This run uses the ASAP7 PDK with modified .lib files. The gates' delay, capacitance and power values were changed, so the results differ from those of the original ASAP7. The other PDK files (.lef, .gds, wire RC) are unchanged.

--- src/rtl/hc_encode_stream.sv ---
// ---------------------------------------------------------------------------
// hc_encode_stream
//
// Streaming Hamming(7,4) encoder. It accepts 4-bit data words on a
// valid/ready handshake, encodes each word into a 7-bit codeword, and buffers
// the codewords in a small FIFO. The FIFO head is presented on a valid/ready
// output that drives hc_decode.i_enc_data directly. Parity bits sit at
// codeword positions 1, 2 and 4.
//
// Ports
//   i_clk        clock, rising edge
//   i_rst_n      asynchronous active-low reset
//   i_valid      i_data valid
//   o_ready      encoder can accept a word (FIFO not full, out of reset)
//   i_data       data nibble [4:1]
//   o_valid      o_enc_data valid (FIFO not empty)
//   i_ready      downstream accepts o_enc_data
//   o_enc_data   codeword at the FIFO head [7:1] (0 while empty)
//   o_word_cnt   number of words accepted since reset, wraps
//   o_level      FIFO occupancy
//   i_inj_en     (HC_ERR_INJ_EN only) inject an error into this word
//   i_inj_pos    (HC_ERR_INJ_EN only) codeword bit to invert, 0 = none
//
// Configuration macro
//   HC_ERR_INJ_EN  when defined, adds the error-injection ports. The stored
//                  codeword has bit [i_inj_pos] inverted after parity has
//                  been computed. When undefined, codewords are always clean.
// ---------------------------------------------------------------------------
module hc_encode_stream #(
    parameter int FIFO_DEPTH = 4,   // power of 2, >= 2
    parameter int CNT_W      = 16
) (
    input  logic                        i_clk,
    input  logic                        i_rst_n,
    input  logic                        i_valid,
    output logic                        o_ready,
    input  logic [4:1]                  i_data,
    output logic                        o_valid,
    input  logic                        i_ready,
    output logic [7:1]                  o_enc_data,
    output logic [CNT_W-1:0]            o_word_cnt,
    output logic [$clog2(FIFO_DEPTH):0] o_level
`ifdef HC_ERR_INJ_EN
    ,
    input  logic                        i_inj_en,
    input  logic [2:0]                  i_inj_pos
`endif
);

    localparam int PTR_W = $clog2(FIFO_DEPTH);
    localparam int LVL_W = PTR_W + 1;
    localparam logic [LVL_W-1:0] LVL_FULL = LVL_W'(FIFO_DEPTH);

    // Codeword layout {c7,c6,c5,c4,c3,c2,c1}: data occupies positions 3,5,6,7.
    function automatic logic [7:1] hamming_encode(input logic [4:1] d);
        logic c1, c2, c3, c4, c5, c6, c7;
        c3 = d[1];
        c5 = d[2];
        c6 = d[3];
        c7 = d[4];
        c1 = c3 ^ c5 ^ c7;
        c2 = c3 ^ c6 ^ c7;
        c4 = c5 ^ c6 ^ c7;
        return {c7, c6, c5, c4, c3, c2, c1};
    endfunction

    logic [7:1]       mem_q [FIFO_DEPTH];
    logic [PTR_W-1:0] wr_ptr_q, wr_ptr_d;
    logic [PTR_W-1:0] rd_ptr_q, rd_ptr_d;
    logic [LVL_W-1:0] level_q, level_d;
    logic [CNT_W-1:0] cnt_q, cnt_d;
    logic             run_q;   // low in reset, high from the first edge after release
    logic             push;
    logic             pop;
    logic [7:1]       wr_code;

    // Handshake flags depend on registered state only, so there is no
    // combinational path from i_valid or i_ready to o_ready.
    assign o_valid = (level_q != '0);
    assign o_ready = run_q && (level_q != LVL_FULL);
    assign push    = i_valid && o_ready;
    assign pop     = o_valid && i_ready;

    // Force zero while empty so the output is clean during and after reset.
    assign o_enc_data = o_valid ? mem_q[rd_ptr_q] : '0;
    assign o_level    = level_q;
    assign o_word_cnt = cnt_q;

    // Codeword to store: parity first, then the optional injected flip.
    always_comb begin
        // NOTE: every variable assigned in always_comb gets a default first,
        // so no path leaves it unassigned and no latch is inferred.
        wr_code = hamming_encode(i_data);
`ifdef HC_ERR_INJ_EN
        if (i_inj_en && (i_inj_pos != 3'd0)) begin
            wr_code[i_inj_pos] = ~wr_code[i_inj_pos];
        end
`endif
    end

    // Next-state logic for the pointers, occupancy and word counter.
    // Pointers wrap naturally because FIFO_DEPTH is a power of two.
    always_comb begin
        wr_ptr_d = wr_ptr_q;
        rd_ptr_d = rd_ptr_q;
        level_d  = level_q;
        cnt_d    = cnt_q;
        if (push) begin
            wr_ptr_d = wr_ptr_q + PTR_W'(1);
            cnt_d    = cnt_q + CNT_W'(1);
        end
        if (pop) begin
            rd_ptr_d = rd_ptr_q + PTR_W'(1);
        end
        unique case ({push, pop})
            2'b10:   level_d = level_q + LVL_W'(1);
            2'b01:   level_d = level_q - LVL_W'(1);
            default: level_d = level_q;   // idle, or push and pop together
        endcase
    end

    // NOTE: sequential state uses non-blocking assignments so every register
    // samples the pre-edge values regardless of statement order.
    always_ff @(posedge i_clk or negedge i_rst_n) begin
        if (!i_rst_n) begin
            wr_ptr_q <= '0;
            rd_ptr_q <= '0;
            level_q  <= '0;
            cnt_q    <= '0;
            run_q    <= 1'b0;
        end else begin
            wr_ptr_q <= wr_ptr_d;
            rd_ptr_q <= rd_ptr_d;
            level_q  <= level_d;
            cnt_q    <= cnt_d;
            run_q    <= 1'b1;
        end
    end

    // NOTE: the storage array has no reset; an entry is only observed after
    // it has been written, and o_enc_data is masked to zero while empty.
    always_ff @(posedge i_clk) begin
        if (push) begin
            mem_q[wr_ptr_q] <= wr_code;
        end
    end

endmodule
--- config.mk ---
export PLATFORM = asap7
export DESIGN_NAME = hc_encode_stream
export DESIGN_NICKNAME = d
export VERILOG_FILES = /design/src/rtl/hc_encode_stream.sv
export SDC_FILE = /design/constraint.sdc
export NUM_CORES = 1
export LEC_CHECK = 0
export CORE_MARGIN = 1.5
export CORE_UTILIZATION = 30
export CORNER = WC
export CTS_CLUSTER_DIAMETER = 10
export DETAILED_ROUTE_END_ITERATION = 8
export DONT_BUFFER_PORTS = 1
export SLEW_MARGIN = 20
export SYNTH_ARGS = -nofsm -noshare
export SYNTH_HDL_FRONTEND = slang
export SYNTH_SLANG_ARGS = --single-unit
export WC_NLDM_LIB_FILES = /design/modified/asap7sc7p5t_AO_RVT_SS_nldm_211120.lib /design/modified/asap7sc7p5t_INVBUF_RVT_SS_nldm_220122.lib /design/modified/asap7sc7p5t_OA_RVT_SS_nldm_211120.lib /design/modified/asap7sc7p5t_SIMPLE_RVT_SS_nldm_211120.lib /design/modified/asap7sc7p5t_SEQ_RVT_SS_nldm_220123.lib
--- constraint.sdc ---
# times in ps, capacitances in fF
create_clock -name i_clk -period 430 [get_ports i_clk]
set_input_delay 43 -clock i_clk [delete_from_list [all_inputs] [get_ports i_clk]]
set_output_delay 43 -clock i_clk [all_outputs]
set_load 1 [all_outputs]
--- asap7_excerpts/config.mk ---
# From asap7/config.mk (excerpt)
# The design's config.mk overrides what is set with ?=.
export DONT_USE_CELLS          = *x1p*_ASAP7* *xp*_ASAP7*
export DONT_USE_CELLS          += SDF* ICG*
export MIN_ROUTING_LAYER       ?= M2
export MIN_CLK_ROUTING_LAYER   ?= M4
export MAX_ROUTING_LAYER       ?= M7
--- asap7_excerpts/tech.lef ---
# From asap7/lef/asap7_tech_1x_201209.lef (excerpt)
LAYER M2
  TYPE ROUTING ;
  DIRECTION HORIZONTAL ;
  WIDTH 0.018 ;
  PITCH 0.045 0.036 ;
END M2
LAYER M3
  TYPE ROUTING ;
  DIRECTION VERTICAL ;
  PITCH 0.036 ;
  WIDTH 0.018 ;
END M3
LAYER M4
  TYPE ROUTING ;
  DIRECTION HORIZONTAL ;
  PITCH 0.048 ;
  WIDTH 0.024 ;
END M4
LAYER M5
  TYPE ROUTING ;
  DIRECTION VERTICAL ;
  PITCH 0.048 ;
  WIDTH 0.024 ;
END M5
LAYER M6
  TYPE ROUTING ;
  DIRECTION HORIZONTAL ;
  PITCH 0.064 ;
  WIDTH 0.032 ;
END M6
LAYER M7
  TYPE ROUTING ;
  DIRECTION VERTICAL ;
  PITCH 0.064 ;
  WIDTH 0.032 ;
  TYPE ROUTING ;
  DIRECTION VERTICAL ;
END M7
# From asap7/lef/asap7sc7p5t_28_R_1x_220121a.lef (excerpt)
SITE asap7sc7p5t
  CLASS CORE ;
  SIZE 0.054 BY 0.270 ;
END asap7sc7p5t
--- asap7_excerpts/setRC.tcl ---
# From asap7/setRC.tcl (excerpt)
# Resistance in kohm and capacitance in fF, per um of wire. Final timing uses extracted values instead.
set_layer_rc -layer M2 -resistance 4.62311E-02 -capacitance 1.84542E-01
set_layer_rc -layer M3 -resistance 3.63251E-02 -capacitance 1.53955E-01
set_layer_rc -layer M4 -resistance 2.03083E-02 -capacitance 1.89434E-01
set_layer_rc -layer M5 -resistance 1.93005E-02 -capacitance 1.71593E-01
set_layer_rc -layer M6 -resistance 1.18619E-02 -capacitance 1.76146E-01
set_layer_rc -layer M7 -resistance 1.25311E-02 -capacitance 1.47030E-01
set_wire_rc -signal -resistance 3.23151E-02 -capacitance 1.73323E-01
set_wire_rc -clock -resistance 5.13971E-02 -capacitance 1.44549E-01
--- asap7_excerpts/modified/cells.lib ---
/* modified .lib (not the original values) */
/* An excerpt, not the whole library; the values are the modified ones that the flow read. It holds,
   for a selection of cell families, the type with the most instances after synthesis of the first
   run. It also covers part of the worst setup path after layout of the first run. Delay tables are
   given for some arcs of that path, cut to the rows and columns near its slews and loads. Of an
   arc's conditions, only those that set its delay on the path are kept. Further tables are
   examples, with their first few index points only. Units and nominal conditions, the same in each
   file, are given once. Other cells, attributes and tables are omitted. */
/* /design/modified/asap7sc7p5t_AO_RVT_SS_nldm_211120.lib (modified) */
library (asap7sc7p5t_AO_RVT_SS_nldm_211120) {
  delay_model : table_lookup;
  capacitive_load_unit (1,ff);
  leakage_power_unit : "1pW";
  time_unit : "1ps";
  voltage_unit : "1V";
  nom_voltage : 0.63;
  lu_table_template (delay_template_7x7_x1) {
    variable_1 : input_net_transition;
    variable_2 : total_output_net_capacitance;
  }
  cell (AO21x1_ASAP7_75t_R) {
    area : 0.08748;
    leakage_power () {
      value : 1914.68;
    }
    pin (Y) {
      direction : output;
      function : "(A1 * A2) + (B)";
      max_capacitance : 46.08;
      timing () {
        related_pin : "A1";
        timing_sense : positive_unate;
        timing_type : combinational;
        cell_rise (delay_template_7x7_x1) {
          index_1 ("5, 10");
          index_2 ("0.72, 1.44, 2.88");
          values ( \
            "31.3989, 38.0804, 50.3903", \
            "33.0057, 39.6911, 51.9992" \
          );
        }
      }
    }
    pin (A1) {
      direction : input;
      capacitance : 0.540231;
      rise_capacitance : 0.540231;
      fall_capacitance : 0.532413;
    }
    pin (A2) {
      direction : input;
      capacitance : 0.554665;
      rise_capacitance : 0.554415;
      fall_capacitance : 0.554665;
    }
    pin (B) {
      direction : input;
      capacitance : 0.555598;
      rise_capacitance : 0.551608;
      fall_capacitance : 0.555598;
    }
  }
}
/* /design/modified/asap7sc7p5t_INVBUF_RVT_SS_nldm_220122.lib (modified) */
library (asap7sc7p5t_INVBUF_RVT_SS_nldm_211120) {
  lu_table_template (delay_template_7x7_x1) {
    variable_1 : input_net_transition;
    variable_2 : total_output_net_capacitance;
  }
  power_lut_template (power_template_7x7_x1) {
    variable_1 : input_transition_time;
    variable_2 : total_output_net_capacitance;
  }
  cell (BUFx2_ASAP7_75t_R) {
    area : 0.0729;
    leakage_power () {
      value : 1018.39;
    }
    pin (Y) {
      direction : output;
      function : "A";
      max_capacitance : 92.16;
    }
    pin (A) {
      direction : input;
      capacitance : 0.420395;
      rise_capacitance : 0.420395;
      fall_capacitance : 0.420291;
    }
  }
  cell (BUFx3_ASAP7_75t_R) {
    area : 0.08748;
    pin (Y) {
      direction : output;
      function : "A";
      max_capacitance : 92.16;
      timing () {
        related_pin : "A";
        timing_sense : positive_unate;
        timing_type : combinational;
        cell_rise (delay_template_7x7_x1) {
          index_1 ("10, 20, 40, 80");
          index_2 ("11.52, 23.04");
          values ( \
            "51.6159, 79.1533", \
            "55.7448, 83.2853", \
            "63.1922, 90.7698", \
            "74.4368, 101.916" \
          );
        }
      }
    }
    pin (A) {
      direction : input;
      capacitance : 0.487797;
      rise_capacitance : 0.487754;
      fall_capacitance : 0.487797;
    }
  }
  cell (INVx1_ASAP7_75t_R) {
    area : 0.04374;
    leakage_power () {
      value : 700.086;
    }
    pin (Y) {
      direction : output;
      function : "!A";
      max_capacitance : 46.08;
      timing () {
        related_pin : "A";
        timing_sense : negative_unate;
        timing_type : combinational;
        cell_rise (delay_template_7x7_x1) {
          index_1 ("5, 10, 20");
          index_2 ("0.72, 1.44, 2.88");
          values ( \
            "12.3207, 18.1329, 29.6096", \
            "14.5148, 20.3671, 31.857", \
            "18.8604, 24.8357, 36.3513" \
          );
        }
      }
      internal_power () {
        related_pin : "A";
        rise_power (power_template_7x7_x1) {
          index_1 ("5, 10");
          index_2 ("0.72, 1.44, 2.88");
          values ( \
            "0.0997135, 0.101253, 0.102347", \
            "0.0968631, 0.0990572, 0.100347" \
          );
        }
      }
    }
    pin (A) {
      direction : input;
      capacitance : 0.4688;
      rise_capacitance : 0.4688;
      fall_capacitance : 0.468271;
    }
  }
}
/* /design/modified/asap7sc7p5t_OA_RVT_SS_nldm_211120.lib (modified) */
library (asap7sc7p5t_OA_RVT_SS_nldm_211120) {
  lu_table_template (delay_template_7x7_x1) {
    variable_1 : input_net_transition;
    variable_2 : total_output_net_capacitance;
  }
  cell (OA211x2_ASAP7_75t_R) {
    area : 0.11664;
    leakage_power () {
      value : 1616.2;
    }
    pin (Y) {
      direction : output;
      function : "(A1 * B * C) + (A2 * B * C)";
      max_capacitance : 92.16;
      timing () {
        related_pin : "B";
        timing_sense : positive_unate;
        timing_type : combinational;
        when : "(A1 * A2 * C)";
        cell_fall (delay_template_7x7_x1) {
          index_1 ("10, 20, 40");
          index_2 ("1.44, 2.88");
          values ( \
            "46.7573, 52.111", \
            "49.5115, 54.863", \
            "55.5525, 60.9004" \
          );
        }
      }
    }
    pin (A1) {
      direction : input;
      capacitance : 0.348439;
      rise_capacitance : 0.346542;
      fall_capacitance : 0.348439;
    }
    pin (A2) {
      direction : input;
      capacitance : 0.37068;
      rise_capacitance : 0.37068;
      fall_capacitance : 0.370334;
    }
    pin (B) {
      direction : input;
      capacitance : 0.281005;
      rise_capacitance : 0.281005;
      fall_capacitance : 0.27715;
    }
    pin (C) {
      direction : input;
      capacitance : 0.28887;
      rise_capacitance : 0.28887;
      fall_capacitance : 0.283567;
    }
  }
  cell (OA21x2_ASAP7_75t_R) {
    area : 0.10206;
    pin (Y) {
      direction : output;
      function : "(A1 * B) + (A2 * B)";
      max_capacitance : 92.16;
      timing () {
        related_pin : "A1";
        timing_sense : positive_unate;
        timing_type : combinational;
        cell_fall (delay_template_7x7_x1) {
          index_1 ("10, 20");
          index_2 ("1.44, 2.88");
          values ( \
            "32.3297, 36.8805", \
            "34.3034, 38.8678" \
          );
        }
      }
    }
    pin (A1) {
      direction : input;
      capacitance : 0.395014;
      rise_capacitance : 0.391415;
      fall_capacitance : 0.395014;
    }
    pin (A2) {
      direction : input;
      capacitance : 0.418051;
      rise_capacitance : 0.418051;
      fall_capacitance : 0.417452;
    }
    pin (B) {
      direction : input;
      capacitance : 0.409338;
      rise_capacitance : 0.409338;
      fall_capacitance : 0.404671;
    }
  }
}
/* /design/modified/asap7sc7p5t_SIMPLE_RVT_SS_nldm_211120.lib (modified) */
library (asap7sc7p5t_SIMPLE_RVT_SS_nldm_211120) {
  lu_table_template (delay_template_7x7_x1) {
    variable_1 : input_net_transition;
    variable_2 : total_output_net_capacitance;
  }
  power_lut_template (power_template_7x7_x1) {
    variable_1 : input_transition_time;
    variable_2 : total_output_net_capacitance;
  }
  cell (AND3x1_ASAP7_75t_R) {
    area : 0.08748;
    leakage_power () {
      value : 1583.19;
    }
    pin (Y) {
      direction : output;
      function : "(A * B * C)";
      max_capacitance : 46.08;
      timing () {
        related_pin : "A";
        timing_sense : positive_unate;
        timing_type : combinational;
        cell_rise (delay_template_7x7_x1) {
          index_1 ("5, 10");
          index_2 ("0.72, 1.44");
          values ( \
            "38.8356, 45.9004", \
            "40.3015, 47.3246" \
          );
        }
      }
      internal_power () {
        related_pin : "C";
        rise_power (power_template_7x7_x1) {
          index_1 ("5, 10");
          index_2 ("0.72, 1.44, 2.88");
          values ( \
            "0.108233, 0.112255, 0.116391", \
            "0.10565, 0.109583, 0.113714" \
          );
        }
      }
    }
    pin (A) {
      direction : input;
      capacitance : 0.416988;
      rise_capacitance : 0.415755;
      fall_capacitance : 0.416988;
    }
    pin (B) {
      direction : input;
      capacitance : 0.388461;
      rise_capacitance : 0.388461;
      fall_capacitance : 0.381508;
    }
    pin (C) {
      direction : input;
      capacitance : 0.387861;
      rise_capacitance : 0.387861;
      fall_capacitance : 0.379564;
    }
  }
  cell (NAND2x1_ASAP7_75t_R) {
    area : 0.08748;
    leakage_power () {
      value : 958.706;
    }
    pin (Y) {
      direction : output;
      function : "(!A) + (!B)";
      max_capacitance : 46.08;
      timing () {
        related_pin : "B";
        timing_sense : negative_unate;
        timing_type : combinational;
        cell_fall (delay_template_7x7_x1) {
          index_1 ("80, 160");
          index_2 ("0.72, 1.44");
          values ( \
            "17.1439, 22.3964", \
            "21.5634, 28.9042" \
          );
        }
      }
    }
    pin (A) {
      direction : input;
      capacitance : 0.693674;
      rise_capacitance : 0.693674;
      fall_capacitance : 0.669315;
    }
    pin (B) {
      direction : input;
      capacitance : 0.693333;
      rise_capacitance : 0.693264;
      fall_capacitance : 0.693333;
    }
  }
  cell (NOR3x1_ASAP7_75t_R) {
    area : 0.16038;
    leakage_power () {
      value : 1197.29;
    }
    pin (Y) {
      direction : output;
      function : "(!A * !B * !C)";
      max_capacitance : 46.08;
      timing () {
        related_pin : "A";
        timing_sense : negative_unate;
        timing_type : combinational;
        cell_rise (delay_template_7x7_x1) {
          index_1 ("5, 10");
          index_2 ("0.72, 1.44");
          values ( \
            "12.0898, 16.2791", \
            "13.0169, 17.2517" \
          );
        }
      }
    }
    pin (A) {
      direction : input;
      capacitance : 1.36032;
      rise_capacitance : 1.36032;
      fall_capacitance : 1.35515;
    }
    pin (B) {
      direction : input;
      capacitance : 1.31863;
      rise_capacitance : 1.27909;
      fall_capacitance : 1.31863;
    }
    pin (C) {
      direction : input;
      capacitance : 1.26899;
      rise_capacitance : 1.22172;
      fall_capacitance : 1.26899;
    }
  }
  cell (OR4x1_ASAP7_75t_R) {
    area : 0.10206;
    leakage_power () {
      value : 599.111;
    }
    pin (Y) {
      direction : output;
      function : "(A) + (B) + (C) + (D)";
      max_capacitance : 46.08;
      timing () {
        related_pin : "A";
        timing_sense : positive_unate;
        timing_type : combinational;
        cell_rise (delay_template_7x7_x1) {
          index_1 ("5, 10");
          index_2 ("0.72, 1.44, 2.88");
          values ( \
            "20.8799, 26.1654, 36.2912", \
            "22.9096, 28.1961, 38.3772" \
          );
        }
      }
    }
    pin (A) {
      direction : input;
      capacitance : 0.415491;
      rise_capacitance : 0.415491;
      fall_capacitance : 0.413378;
    }
    pin (B) {
      direction : input;
      capacitance : 0.38241;
      rise_capacitance : 0.377611;
      fall_capacitance : 0.38241;
    }
    pin (C) {
      direction : input;
      capacitance : 0.37939;
      rise_capacitance : 0.37346;
      fall_capacitance : 0.37939;
    }
    pin (D) {
      direction : input;
      capacitance : 0.39371;
      rise_capacitance : 0.386468;
      fall_capacitance : 0.39371;
    }
  }
  cell (TIEHIx1_ASAP7_75t_R) {
    area : 0.04374;
    leakage_power () {
      value : 1.15109;
    }
    pin (H) {
      direction : output;
      function : "1";
    }
  }
  cell (XNOR2x2_ASAP7_75t_R) {
    area : 0.16038;
    leakage_power () {
      value : 1803.98;
    }
    pin (Y) {
      direction : output;
      function : "(A * B) + (!A * !B)";
      max_capacitance : 92.16;
      timing () {
        related_pin : "A";
        timing_sense : positive_unate;
        timing_type : combinational;
        when : "B";
        cell_rise (delay_template_7x7_x1) {
          index_1 ("5, 10, 20");
          index_2 ("1.44, 2.88, 5.76");
          values ( \
            "30.9369, 36.6463, 46.5111", \
            "32.2208, 37.9322, 47.798", \
            "34.7512, 40.4522, 50.3211" \
          );
        }
      }
    }
    pin (A) {
      direction : input;
      capacitance : 0.80295;
      rise_capacitance : 0.802226;
      fall_capacitance : 0.80295;
    }
    pin (B) {
      direction : input;
      capacitance : 0.764324;
      rise_capacitance : 0.764324;
      fall_capacitance : 0.688547;
    }
  }
}
/* /design/modified/asap7sc7p5t_SEQ_RVT_SS_nldm_220123.lib (modified) */
library (asap7sc7p5t_SEQ_RVT_SS_nldm_220123) {
  lu_table_template (delay_template_7x7) {
    variable_1 : input_net_transition;
    variable_2 : total_output_net_capacitance;
  }
  power_lut_template (passive_power_template_7x1) {
    variable_1 : input_transition_time;
  }
  cell (DFFASRHQNx1_ASAP7_75t_R) {
    area : 0.37908;
    pin (QN) {
      direction : output;
      function : "IQN";
      max_capacitance : 46.08;
      timing () {
        related_pin : "CLK";
        timing_sense : non_unate;
        timing_type : rising_edge;
        cell_rise (delay_template_7x7) {
          index_1 ("40, 80");
          index_2 ("0.72, 1.44");
          values ( \
            "90.5513, 98.928", \
            "101.777, 110.154" \
          );
        }
      }
    }
    pin (CLK) {
      direction : input;
      capacitance : 0.321147;
      rise_capacitance : 0.321147;
      fall_capacitance : 0.320713;
    }
    pin (D) {
      direction : input;
      capacitance : 0.39058;
      rise_capacitance : 0.39058;
      fall_capacitance : 0.386053;
    }
    pin (RESETN) {
      direction : input;
      capacitance : 0.520979;
      rise_capacitance : 0.520979;
      fall_capacitance : 0.518789;
    }
    pin (SETN) {
      direction : input;
      capacitance : 0.759543;
      rise_capacitance : 0.759543;
      fall_capacitance : 0.759166;
    }
    ff (IQN,IQNN) {
      clear : "!SETN";
      clocked_on : "CLK";
      next_state : "!D";
      preset : "!RESETN";
    }
  }
  cell (DFFHQNx1_ASAP7_75t_R) {
    area : 0.2916;
    leakage_power () {
      value : 1731.53;
    }
    pin (QN) {
      direction : output;
      function : "IQN";
      max_capacitance : 46.08;
    }
    pin (CLK) {
      direction : input;
      capacitance : 0.330512;
      rise_capacitance : 0.33046;
      fall_capacitance : 0.330512;
      internal_power () {
        when : "(!D * !QN)";
        fall_power (passive_power_template_7x1) {
          index_1 ("5, 10");
          values ( \
            "0.482893, 0.480643" \
          );
        }
      }
    }
    pin (D) {
      direction : input;
      capacitance : 0.388297;
      rise_capacitance : 0.388297;
      fall_capacitance : 0.383806;
    }
    ff (IQN,IQNN) {
      clocked_on : "CLK";
      next_state : "!D";
    }
  }
}
# results with the modified .lib
# Yosys cells after proc, flatten, opt, wreduce, memory -nomap -nowiden
# Memories as Yosys holds them, arrays and structs flattened.
# Cells that the tools add are included.
# word_totals
mem_count	1
ff_bits	24
inputBits	8
word_cells	29
output_inout_bits	28
mem_bits_rw	28
# classes
n_bitwise	6
reduce_logical	5
mux	4
eq_ne	3
n_addsub	5
# mem_list
name	depth	word_bits	rd	rd_clocked_by_memory_dff	write_ports	line	rtl
mem_q	4	7	1	0	1	67	logic [7:1] mem_q [FIFO_DEPTH];
# ops
op	count
$add A16 B1 Y16 const B	1
$mux W7	1
$pmux W3 S2	1
$xor A1 B1 Y1	6
$add A2 B1 Y2 const B	2
$add A3 B1 Y3 const B	1
$logic_and A1 B1 Y1	3
$ne A3 B3 Y1 const B	1
$reduce_bool A3 Y1	1
$sub A3 B1 Y3 const B	1
$eq A2 B1 Y1 const B	1
$eq A2 B2 Y1 const B	1
$mux W1	2
$reduce_bool A2 Y1	1

# Longest topological paths before layout
# Gate-level depths: netlist of the first run.
# depth
depth_word	5
mapped_depth	6
depth_no_buf	4

# Worst setup path after synthesis of the first run
# Ideal clock, no wire load.
# synth_path
kind	register to register
from	register level_q[0], in the netlist o_level[0]
to	register cnt_q[10], in the netlist o_word_cnt[10]
setup_time_ps	38.2
setup_slack_ps	43.8
required_ps	391.8
arrival_ps	348.0
path_stages_with_launch	6
path_buffers	1
synth_period_minus_slack_ps	386.2
cell_sequence	DFFASRHQNx1 > AND2x4 > AO211x2 > BUFx6f > OR4x1 > XNOR2x1
# synth_between
elab_chain_cells	3
# synth_rtl
element	line	rtl
from (decl)	70	logic [LVL_W-1:0] level_q, level_d;
from (signal assigned)	134	level_q <= level_d;
$ne A3 B3 Y1	80	assign o_ready = run_q && (level_q != LVL_FULL);
$logic_and A1 B1 Y1	80	
$logic_and A1 B1 Y1	81	assign push = i_valid && o_ready;
to (signal assigned)	135	cnt_q <= cnt_d;
to (decl)	71	logic [CNT_W-1:0] cnt_q, cnt_d;
# No other way between the ends.
# A chain may end at the register's enable or synchronous reset.

# Worst setup path in the final report of the first run
# layout_path
from	register rd_ptr_q[0]
to	output port o_enc_data[6] (netlist bit)
# layout_between
elab_chain_cells	2
# layout_rtl
element	line	rtl
from (decl)	69	logic [PTR_W-1:0] rd_ptr_q, rd_ptr_d;
from (signal assigned)	133	rd_ptr_q <= rd_ptr_d;
$mem_v2 Z4 W7	-	
$mux W7	85	assign o_enc_data = o_valid ? mem_q[rd_ptr_q] : '0;
to (decl)	40	output logic [7:1] o_enc_data,
# No other way between the ends.

# Cells and area after synthesis of the first run, for the excerpt's cell types
# synth_cell_usage
cell	count	total_area_um2
INVx1	45	1.968
AND3x1	33	2.887
DFFHQNx1	28	8.165
DFFASRHQNx1	24	9.098
AO21x1	19	1.662
OA211x2	16	1.866
NAND2x1	16	1.400
XNOR2x2	12	1.925
BUFx2	11	0.802
OA21x2	8	0.816
OR4x1	5	0.510
BUFx3	2	0.175
NOR3x1	1	0.160
TIEHIx1	1	0.044
types not in the excerpt (20)	64	8.340
all cells	285	39.818

# Worst setup path after layout of the first run, arc by arc
# With extracted wires. A load is pins plus wire; the timer also models wire resistance, so a delay can differ from the table's value at that load.
# layout_launch
kind	register to output
launch_clk_at_ps	89.0
# layout_arcs
cell	pins	edges	input_wire_delay_ps	in_slew_ps	load_fF	cell_delay_ps
DFFASRHQNx1	CLK -> QN	rise -> rise	0.0	40.6	1.22	96.4
BUFx3	A -> Y	rise -> rise	0.1	38.7	13.77	65.9
NAND2x1	B -> Y	rise -> fall	5.3	85.4	0.39	14.9
OA211x2	B -> Y	fall -> fall	0.0	17.6	0.86	46.7
OA21x2	A1 -> Y	fall -> fall	0.1	18.3	1.58	34.3
# layout_path_end
arrival_ps	353.0
required_ps	387.0
setup_slack_ps	34.0

# results with the modified .lib
==> results of run 1 <==
-- worst min-delay path by stage --
stage / start / to / cells past startpoint
after global placement: i_rst_n / o_word_cnt[15] / 0
after CTS: i_valid / wr_ptr_q[0] / 2
after global routing: i_valid / wr_ptr_q[0] / 2
final: i_data[1] / mem_q[0][2] / 3
after floorplan: i_rst_n / o_level[0] / 0
after detailed placement: i_rst_n / o_word_cnt[10] / 0
-- flip-flops by register name, indices dropped and copies added (netlist names) --
register    count
run_q           1
o_word_cnt     16
mem_q          28
wr_ptr_q        2
o_level         3
rd_ptr_q        2
-- stage by stage --
stage | cell area, um2 | setup WS [ps]
detailed placement | 42.7 | 40.9
CTS | 44.4 | 29.7
floorplan | 40.9 | 43.8
global placement | 42.7 | 41.6
finish | 44.4 | 34.0
global route | 44.4 | 17.0
-- final cells by class --
type / instances / area [um2]
repair buffers: 23 / 1.91
flip-flops and latches: 52 / 17.3
well taps: 84 / 2.45
clock buffers: 7 / 0.787
fillers: 601 / 86.0
clock inverters: 1 / 0.0875
tie cells: 25 / 1.09
inverters: 48 / 2.23
multi-input cells: 166 / 18.6
-- cells by family after synthesis --
family          share of synthesized area [%]
compound gates                           16.5
buf+inv                                  9.81
flops                                    43.4
other cells                             0.110
xor+xnor                                 10.0
simple gates                             20.2
-- power by group --
group	switching, mW	internal, mW	leakage [nW]	total (mW)
Clock	0.0279	0.0277	8.53	0.0557
Sequential	0.0273	0.208	80.7	0.235
Combinational	0.113	0.142	208	0.255
Total	0.168	0.377	297	0.546
-- Yosys cell counts (2+ instances only) --
cell type    count
INVx1           45
AND3x1          33
DFFHQNx1        28
DFFASRHQNx1     24
AO21x1          19
NAND2x1         16
OA211x2         16
AOI21x1         12
XNOR2x2         12
BUFx2           11
XNOR2x1         10
OA21x2           8
AND2x2           5
OR4x1            5
BUFx6f           4
NAND2x2          4
OR3x1            4
AND2x4           3
OR4x2            3
OR5x2            3
AOI211x1         2
BUFx3            2
INVx2            2
OAI21x1          2
OR2x2            2
XOR2x2           2
-- cells in the final DEF, fill, tap and decap left out, types with 4 or more instances in the layout --
master and count:
BUFx3 11, BUFx4 6, AND2x2 5, NAND2x1 16
NAND2x2 4, OR3x1 4, AND3x1 33, INVx1 45
XNOR2x2 12, TIEHIx1 25, DFFHQNx1 28, OA21x2 8
OA211x2 16, BUFx2 11, OR4x1 5, AO21x1 19
AOI21x1 12, XNOR2x1 10, DFFASRHQNx1 24
-- worst max-delay path, stage by stage, from the launching register on --
cell and delay (ps):
DFFASRHQNx1 96, BUFx3 66, NAND2x1 15, OA211x2 47, OA21x2 34
-- metal layers --
metal  wire length (um)  GRT usage [%]  part of all wire (%)
M2                  265           9.17                    37
M3                  351           8.71                    49
M4                   74           1.61                    10
M5                   32           1.51                   4.4
M6                    0              0                     0
M7                    0              0                     0
-- timing repair --
action / CTS / global route
setup buffers: 1 / 0
endpoints found under the hold margin: 44 / 0
hold buffers: 11 / 0
endpoints found under the setup margin: 7 / 0
==> impl_metrics.env, run 1 <==
export IMPL_maxCapViolCount=0
export IMPL_antenna_left=0
export IMPL_powerDensity_nw_per_um2=12300
export IMPL_slew_viol_final=0
export IMPL_antenna_cells=0
export IMPL_yosys_area_top_type="DFFASRHQNx1"
export IMPL_cts_sinks=52
export IMPL_area_growth_pct=11.6
export IMPL_track_usage_pct=4.31
export IMPL_drt_iter0_markers=51
export IMPL_dp_hpwl_um=520
export IMPL_worst_pin_slew_ps=138
export IMPL_whs_ps=19.4
export IMPL_min_period_ps=396
export IMPL_final_cells=406
export IMPL_place_inst=386
export IMPL_io_pins=36
export IMPL_post_synth_cell_area_avg_um2=0.140
export IMPL_hold_class="input port to flop"
export IMPL_r2r_start="o_level[0]"
export IMPL_nNetsFinal=329
export IMPL_cp_startpoint="rd_ptr_q[0]"
export IMPL_critical_path_startpoint_type="flop"
export IMPL_synth_cells=285
export IMPL_p_leak_nw=297
export IMPL_r2r_end="mem_q[0][5]"
export IMPL_cp_data_required_time_ps=387
export IMPL_grt_overflow_total=0
export IMPL_cts_resized=0
export IMPL_rrSetupSlack_ps=37
export IMPL_fp_dieW_um=14.5
export IMPL_place_congestion=0.542
export IMPL_cts_root_buffer="BUFx4"
export IMPL_firstDrtPassIters=3
export IMPL_grt_max_degree=33
export IMPL_numCtsBuffers=5
export IMPL_syn_area_um2=39.8
export IMPL_grt_pass1_vias=2287
export IMPL_path_clk_slew_ps=41
export IMPL_fin_crit_sh_pct=92.1
export IMPL_vias=2476
export IMPL_num_rows=42
export IMPL_start_util_pct=30.5
export IMPL_drc=0
export IMPL_reg2reg_depth=6
export IMPL_wl_per_cell_um=1.78
export IMPL_cts_tree="done"
export IMPL_finalPower_uw=546
export IMPL_portBuffers=0
export IMPL_setup_viol=0
export IMPL_fp_dieH_um=14.5
export IMPL_synth_seq_area_share_pct=43.4
export IMPL_maxSlewHeadroom_pct=56.9
export IMPL_dieArea_um2=211
export IMPL_vias_per_cell=6.10
export IMPL_wirelength_um=723
export IMPL_synthArstFlopShare_pct=46.2
export IMPL_hold_violations=0
export IMPL_insertion_delay_ps=89
export IMPL_critical_path_arrival_ps=353
export IMPL_yosysWarnings=1
export IMPL_ir_worst_vdd_v=0.00261
export IMPL_status="complete, no violations"
export IMPL_drive_above_1_share_pct=28.9
export IMPL_ys_types=34
export IMPL_tns_ps=0
export IMPL_ys_ff_latch=52
export IMPL_skew_ps=5.44
export IMPL_crit_fanout=21
export IMPL_worstSetupPathType="flop to output port"
export IMPL_crit_end="o_enc_data[6]"
export IMPL_critPathCaptureType="output port"
export IMPL_htreeDepth=2
export IMPL_synth_top_area_share_pct=22.8
export IMPL_ys_top_cells_by_area="DFFASRHQNx1, DFFHQNx1, AND3x1, INVx1, XNOR2x2"
export IMPL_rsz0062_at_grt="no"
export IMPL_clockBufferDepth=2
export IMPL_synthFlopType="DFFHQNx1"
export IMPL_grt_pass1_wl_um=1170
export IMPL_max_freq_ghz=2.52
export IMPL_core_area_um2=130
export IMPL_utilization_pct=34.1
(Power assumes the default switching activity.)
==> run 2, diff against run 1 <==
Settings changed: CORE_UTILIZATION 30 to 63, PLACE_DENSITY set to 0.81.
# results with the modified .lib
==> impl_metrics.env, run 2 (synthesis results as in run 1) <==
export IMPL_status="complete, no violations"
export IMPL_wirelength_um=679
export IMPL_num_rows=29
export IMPL_p_switching_uw=168
export IMPL_powerDensity_nw_per_um2=12300
export IMPL_setup_viol=0
export IMPL_clkPwrFrac_pct=8.3
export IMPL_mostFrequentLayoutCells="INVx1, AND3x1, DFFHQNx1, TIEHIx1, DFFASRHQNx1"
export IMPL_m2Wirelength_um=248
export IMPL_postPlaceCellArea_um2=41.8
export IMPL_min_period_ps=405
export IMPL_m4WireLength_um=67
export IMPL_numCtsBuffers=5
export IMPL_ir_worst_vdd_v=0.00359
export IMPL_skew_ps=8.71
export IMPL_cts_sinks=52
export IMPL_cts_resized=0
export IMPL_tns_ps=0
export IMPL_mostFrequentLayoutCell="INVx1"
export IMPL_vias=2496
export IMPL_vias_per_cell=6.57
export IMPL_rsz0062_at_grt="no"
export IMPL_critPathBufInv=0
export IMPL_finalPower_uw=532
export IMPL_insertion_delay_ps=87
export IMPL_start_util_pct=64.1
export IMPL_core_area_um2=62.2
export IMPL_worstSetupPathType="flop to flop"
export IMPL_antenna_left=0
export IMPL_maxSlewHeadroom_pct=56.5
export IMPL_drt_iter0_markers=52
export IMPL_p_seq_share_pct=44.6
export IMPL_worstPathCellList="OR2x2 > AO211x2 > OR4x2 > XNOR2x2"
export IMPL_path_delay_family="simple AND/OR/NAND/NOR gates"
export IMPL_cpMaxStageDelayCell="DFFASRHQNx1"
export IMPL_place_congestion=0.543
export IMPL_swShare_pct=31.5
export IMPL_slew_viol_final=0
export IMPL_combPwrFrac_pct=47.1
export IMPL_track_usage_pct=6.96
export IMPL_grt_max_degree=25
export IMPL_crit_fanout=15
export IMPL_maxCapViolCount=0
export IMPL_fp_dieH_um=11.0
export IMPL_htreeDepth=2
export IMPL_grt_pass1_vias=2325
export IMPL_critical_path_startpoint_type="flop"
export IMPL_cp_data_required_time_ps=493
export IMPL_grt_pass1_wl_um=1090
export IMPL_drc=0
export IMPL_cts_tree="done"
export IMPL_design_area_um2=43.4
export IMPL_portBuffers=0
export IMPL_p_leak_nw=295
export IMPL_area_growth_pct=9.12
export IMPL_drive_above_1_share_pct=28.9
export IMPL_hold_violations=0
export IMPL_hold_class="input port to flop"
export IMPL_io_pins=36
export IMPL_wl_per_cell_um=1.79
export IMPL_fin_crit_sh_pct=94.1
export IMPL_critical_path_arrival_ps=468
export IMPL_routed_top_layer="M5"
export IMPL_critPathCaptureType="flop"
export IMPL_clockBufferDepth=2
export IMPL_nNetsFinal=329
export IMPL_antenna_cells=0
export IMPL_grt_overflow_total=0
export IMPL_largest_reg_flops=28
export IMPL_dp_hpwl_um=499
export IMPL_max_stage_delay_ps=121
export IMPL_firstDrtPassIters=2
export IMPL_largest_register="mem_q"
export IMPL_dieArea_um2=120
export IMPL_p_int_uw=365
export IMPL_worst_pin_slew_ps=139
export IMPL_cts_root_buffer="BUFx2"
export IMPL_fp_dieW_um=11.0
export IMPL_max_freq_ghz=2.47
export IMPL_path_clk_slew_ps=63
export IMPL_wl_m3_um=343
run 2: final cells by class:
| cell class | count | area, um2 |
|---|---|---|
| Sequential cell | 52 | 17.3 |
| Timing Repair Buffer | 23 | 1.91 |
| Clock inverter | 2 | 0.175 |
| Tie cell | 25 | 1.09 |
| Clock buffer | 6 | 0.481 |
| Inverter | 48 | 2.23 |
| Fill cell | 325 | 18.7 |
| Multi-Input combinational cell | 166 | 18.6 |
| Tap cell | 58 | 1.69 |
run 2: power groups by stage:
stage | sequential (mW) | combinational [mW] | clock, mW
floorplan | 0.243 | 0.226 | 0
global placement | 0.243 | 0.241 | 0
detailed placement | 0.244 | 0.244 | 0
finish | 0.237 | 0.251 | 0.0444
global route | 0.241 | 0.264 | 0.0489
CTS | 0.237 | 0.253 | 0.0448
run 2: final timing paths:
kind	start	endpoint	slack, ps	cells after the start
hold / removal	i_valid	o_word_cnt[0]	9	2
setup reg to reg	o_word_cnt[0]	o_word_cnt[4]	25	4
setup / recovery	o_word_cnt[0]	o_word_cnt[4]	25	4
hold reg to reg	mem_q[3][1]	mem_q[3][1]	83	1
min in group asynchronous	i_rst_n	o_word_cnt[14]	12	3
max in group asynchronous	i_rst_n	wr_ptr_q[1]	373	3
run 2: metal layers:
layer | vias up | GRT usage [%]
M1 | 963 | -
M2 | 1379 | 15.6
M3 | 129 | 14.3
M4 | 25 | 2.38
M5 | 0 | 1.37
M6 | 0 | 0
M7 | - | 0
run 2: what timing repair did:
item                                    in CTS  in global routing
setup buffers                                1                  0
hold buffers                                11                  0
endpoints found under the hold margin       44                  0
endpoints found under the setup margin       7                  0
run 2: per-stage QoR:
step	utilization, %	std cells	setup slack, ps	hold slack [ps]
finish	69.9	380	25.3	9.33
global route	69.9	380	16.3	2.62
CTS	69.9	380	26.1	7.08
detailed placement	67.3	360	34.0	14.6
global placement	67.3	360	42.1	14.6
floorplan	-	309	43.8	13.9
==> run 3, diff against run 2 <==
Clock period 430 ps to 445 ps, I/O delays scaled along.
# results with the modified .lib
==> impl_metrics.env, run 3 (synthesis results as in run 1) <==
export IMPL_core_area_um2=62.2
export IMPL_cts_tree="done"
export IMPL_clockBufferDepth=2
export IMPL_regArea_um2=17.3
export IMPL_fp_dieW_um=11.0
export IMPL_wl_per_cell_um=1.75
export IMPL_cp_data_required_time_ps=507
export IMPL_place_congestion=0.544
export IMPL_multi_input_area_um2=18.6
export IMPL_r2r_end="o_word_cnt[4]"
export IMPL_crit_end="o_word_cnt[4]"
export IMPL_cts_root_buffer="BUFx2"
export IMPL_critical_path_arrival_ps=480
export IMPL_maxCapViolCount=0
export IMPL_insertion_delay_ps=86
export IMPL_crit_fanout=15
export IMPL_fin_crit_sh_pct=93.8
export IMPL_drt_iter0_markers=70
export IMPL_io_pins=36
export IMPL_num_rows=29
export IMPL_ir_worst_vdd_v=0.00316
export IMPL_utilization_pct=69.5
export IMPL_setup_viol=0
export IMPL_slew_viol_final=0
export IMPL_largest_register="mem_q"
export IMPL_mostFrequentLayoutCell="INVx1"
export IMPL_drive_above_1_share_pct=28.0
export IMPL_numCtsBuffers=5
export IMPL_maxSlewHeadroom_pct=57.5
export IMPL_place_inst=356
export IMPL_start_util_pct=64.1
export IMPL_path_clk_slew_ps=66
export IMPL_grt_pass1_wl_um=1090
export IMPL_min_period_ps=418
export IMPL_tns_ps=0
export IMPL_grt_max_degree=29
export IMPL_critPathBufInv=0
export IMPL_skew_ps=8.26
export IMPL_final_cells=376
export IMPL_r2r_start="o_level[0]"
export IMPL_max_freq_ghz=2.39
export IMPL_max_stage_delay_ps=128
export IMPL_grt_overflow_total=0
export IMPL_fp_dieH_um=11.0
export IMPL_p_leak_nw=292
export IMPL_wirelength_um=658
export IMPL_antenna_left=0
export IMPL_vias=2514
export IMPL_status="complete, no violations"
export IMPL_final_fill_count=331
export IMPL_rsz0062_at_grt="no"
export IMPL_nNetsFinal=325
export IMPL_powerDensity_nw_per_um2=11800
export IMPL_mostFrequentLayoutCells="INVx1, AND3x1, DFFHQNx1, TIEHIx1, DFFASRHQNx1"
export IMPL_m4WireLength_um=65
export IMPL_worst_pin_slew_ps=136
export IMPL_worstSetupPathType="flop to flop"
export IMPL_track_usage_pct=6.91
export IMPL_cp_depth=4
export IMPL_path_delay_family="simple AND/OR/NAND/NOR gates"
export IMPL_m2Wirelength_um=244
export IMPL_dieArea_um2=120
export IMPL_area_growth_pct=8.46
export IMPL_critPathCaptureType="flop"
export IMPL_worstPathCellList="AND2x4 > AO211x2 > OR4x2 > XNOR2x2"
export IMPL_firstDrtPassIters=2
export IMPL_vias_per_cell=6.69
export IMPL_wl_m3_um=327
export IMPL_reg2reg_depth=4
export IMPL_cpMaxStageDelayCell="DFFASRHQNx1"
export IMPL_hold_class="input port to flop"
export IMPL_grt_pass1_vias=2264
export IMPL_dp_hpwl_um=467
export IMPL_cts_sinks=52
export IMPL_critical_path_startpoint_type="flop"
export IMPL_antenna_cells=0
export IMPL_portBuffers=0
export IMPL_rrSetupSlack_ps=27
export IMPL_largest_reg_flops=28
export IMPL_cp_startpoint="o_level[0]"
export IMPL_hold_violations=0
export IMPL_drc=0
export IMPL_htreeDepth=2
[run 3: cell type report]
cell class | count | share of cell area [%]
multi-input combinational | 166 | 43.1
sequential | 52 | 40.0
inverter | 48 | 5.17
tap | 58 | 3.92
timing repair buffer | 19 | 3.68
tie | 25 | 2.53
clock buffer | 7 | 1.49
clock inverter | 1 | 0.169
[run 3: power by group]
| group | leakage, nW | internal [mW] | switching, mW |
|---|---|---|---|
| Sequential | 80.7 | 0.201 | 0.0317 |
| Clock | 6.40 | 0.0197 | 0.0266 |
| Combinational | 205 | 0.133 | 0.100 |
[run 3: how the worst min path moves through the flow]
stage	from	slack, ps	depth (start not counted)	end
4_1_cts	i_data[3]	11	3	mem_q[0][5]
2_1_floorplan	i_rst_n	15	0	o_level[0]
3_5_place_dp	i_rst_n	16	0	o_word_cnt[15]
3_3_place_gp	i_rst_n	16	0	o_word_cnt[14]
6_report	i_data[3]	14	3	mem_q[0][5]
5_1_grt	i_data[3]	7	3	mem_q[0][5]
[run 3: repair_timing]
action,CTS,global route
hold buffers,11,0
setup endpoints to repair,0,7
gates resized for setup,0,1
setup buffers,0,1
hold endpoints to repair,44,0
[run 3: worst min-delay path: stages]
cell,delay [ps]
BUFx2,29
AND3x1,28
AO21x1,33
[run 3: stage by stage]
step	power [mW]	area (um2)	worst slack, ps	hold slack [ps]
2_1_floorplan	0.453	40.9	58.8	15.4
3_3_place_gp	0.463	41.6	46.6	16.0
3_5_place_dp	0.466	41.6	35.6	16.0
5_1_grt	0.533	43.2	14.5	6.77
4_1_cts	0.513	43.1	12.5	11.3
6_report	0.511	43.2	27.4	13.5
[run 3: metal layers]
| layer | track usage (%) | part of all wire, % | up-vias |
|---|---|---|---|
| M7 | 0 | 0 | - |
| M6 | 0 | 0 | 0 |
| M3 | 13.5 | 50 | 151 |
| M1 | - | - | 959 |
| M2 | 16.1 | 37 | 1380 |
| M5 | 1.67 | 3.2 | 0 |
| M4 | 2.35 | 9.9 | 24 |
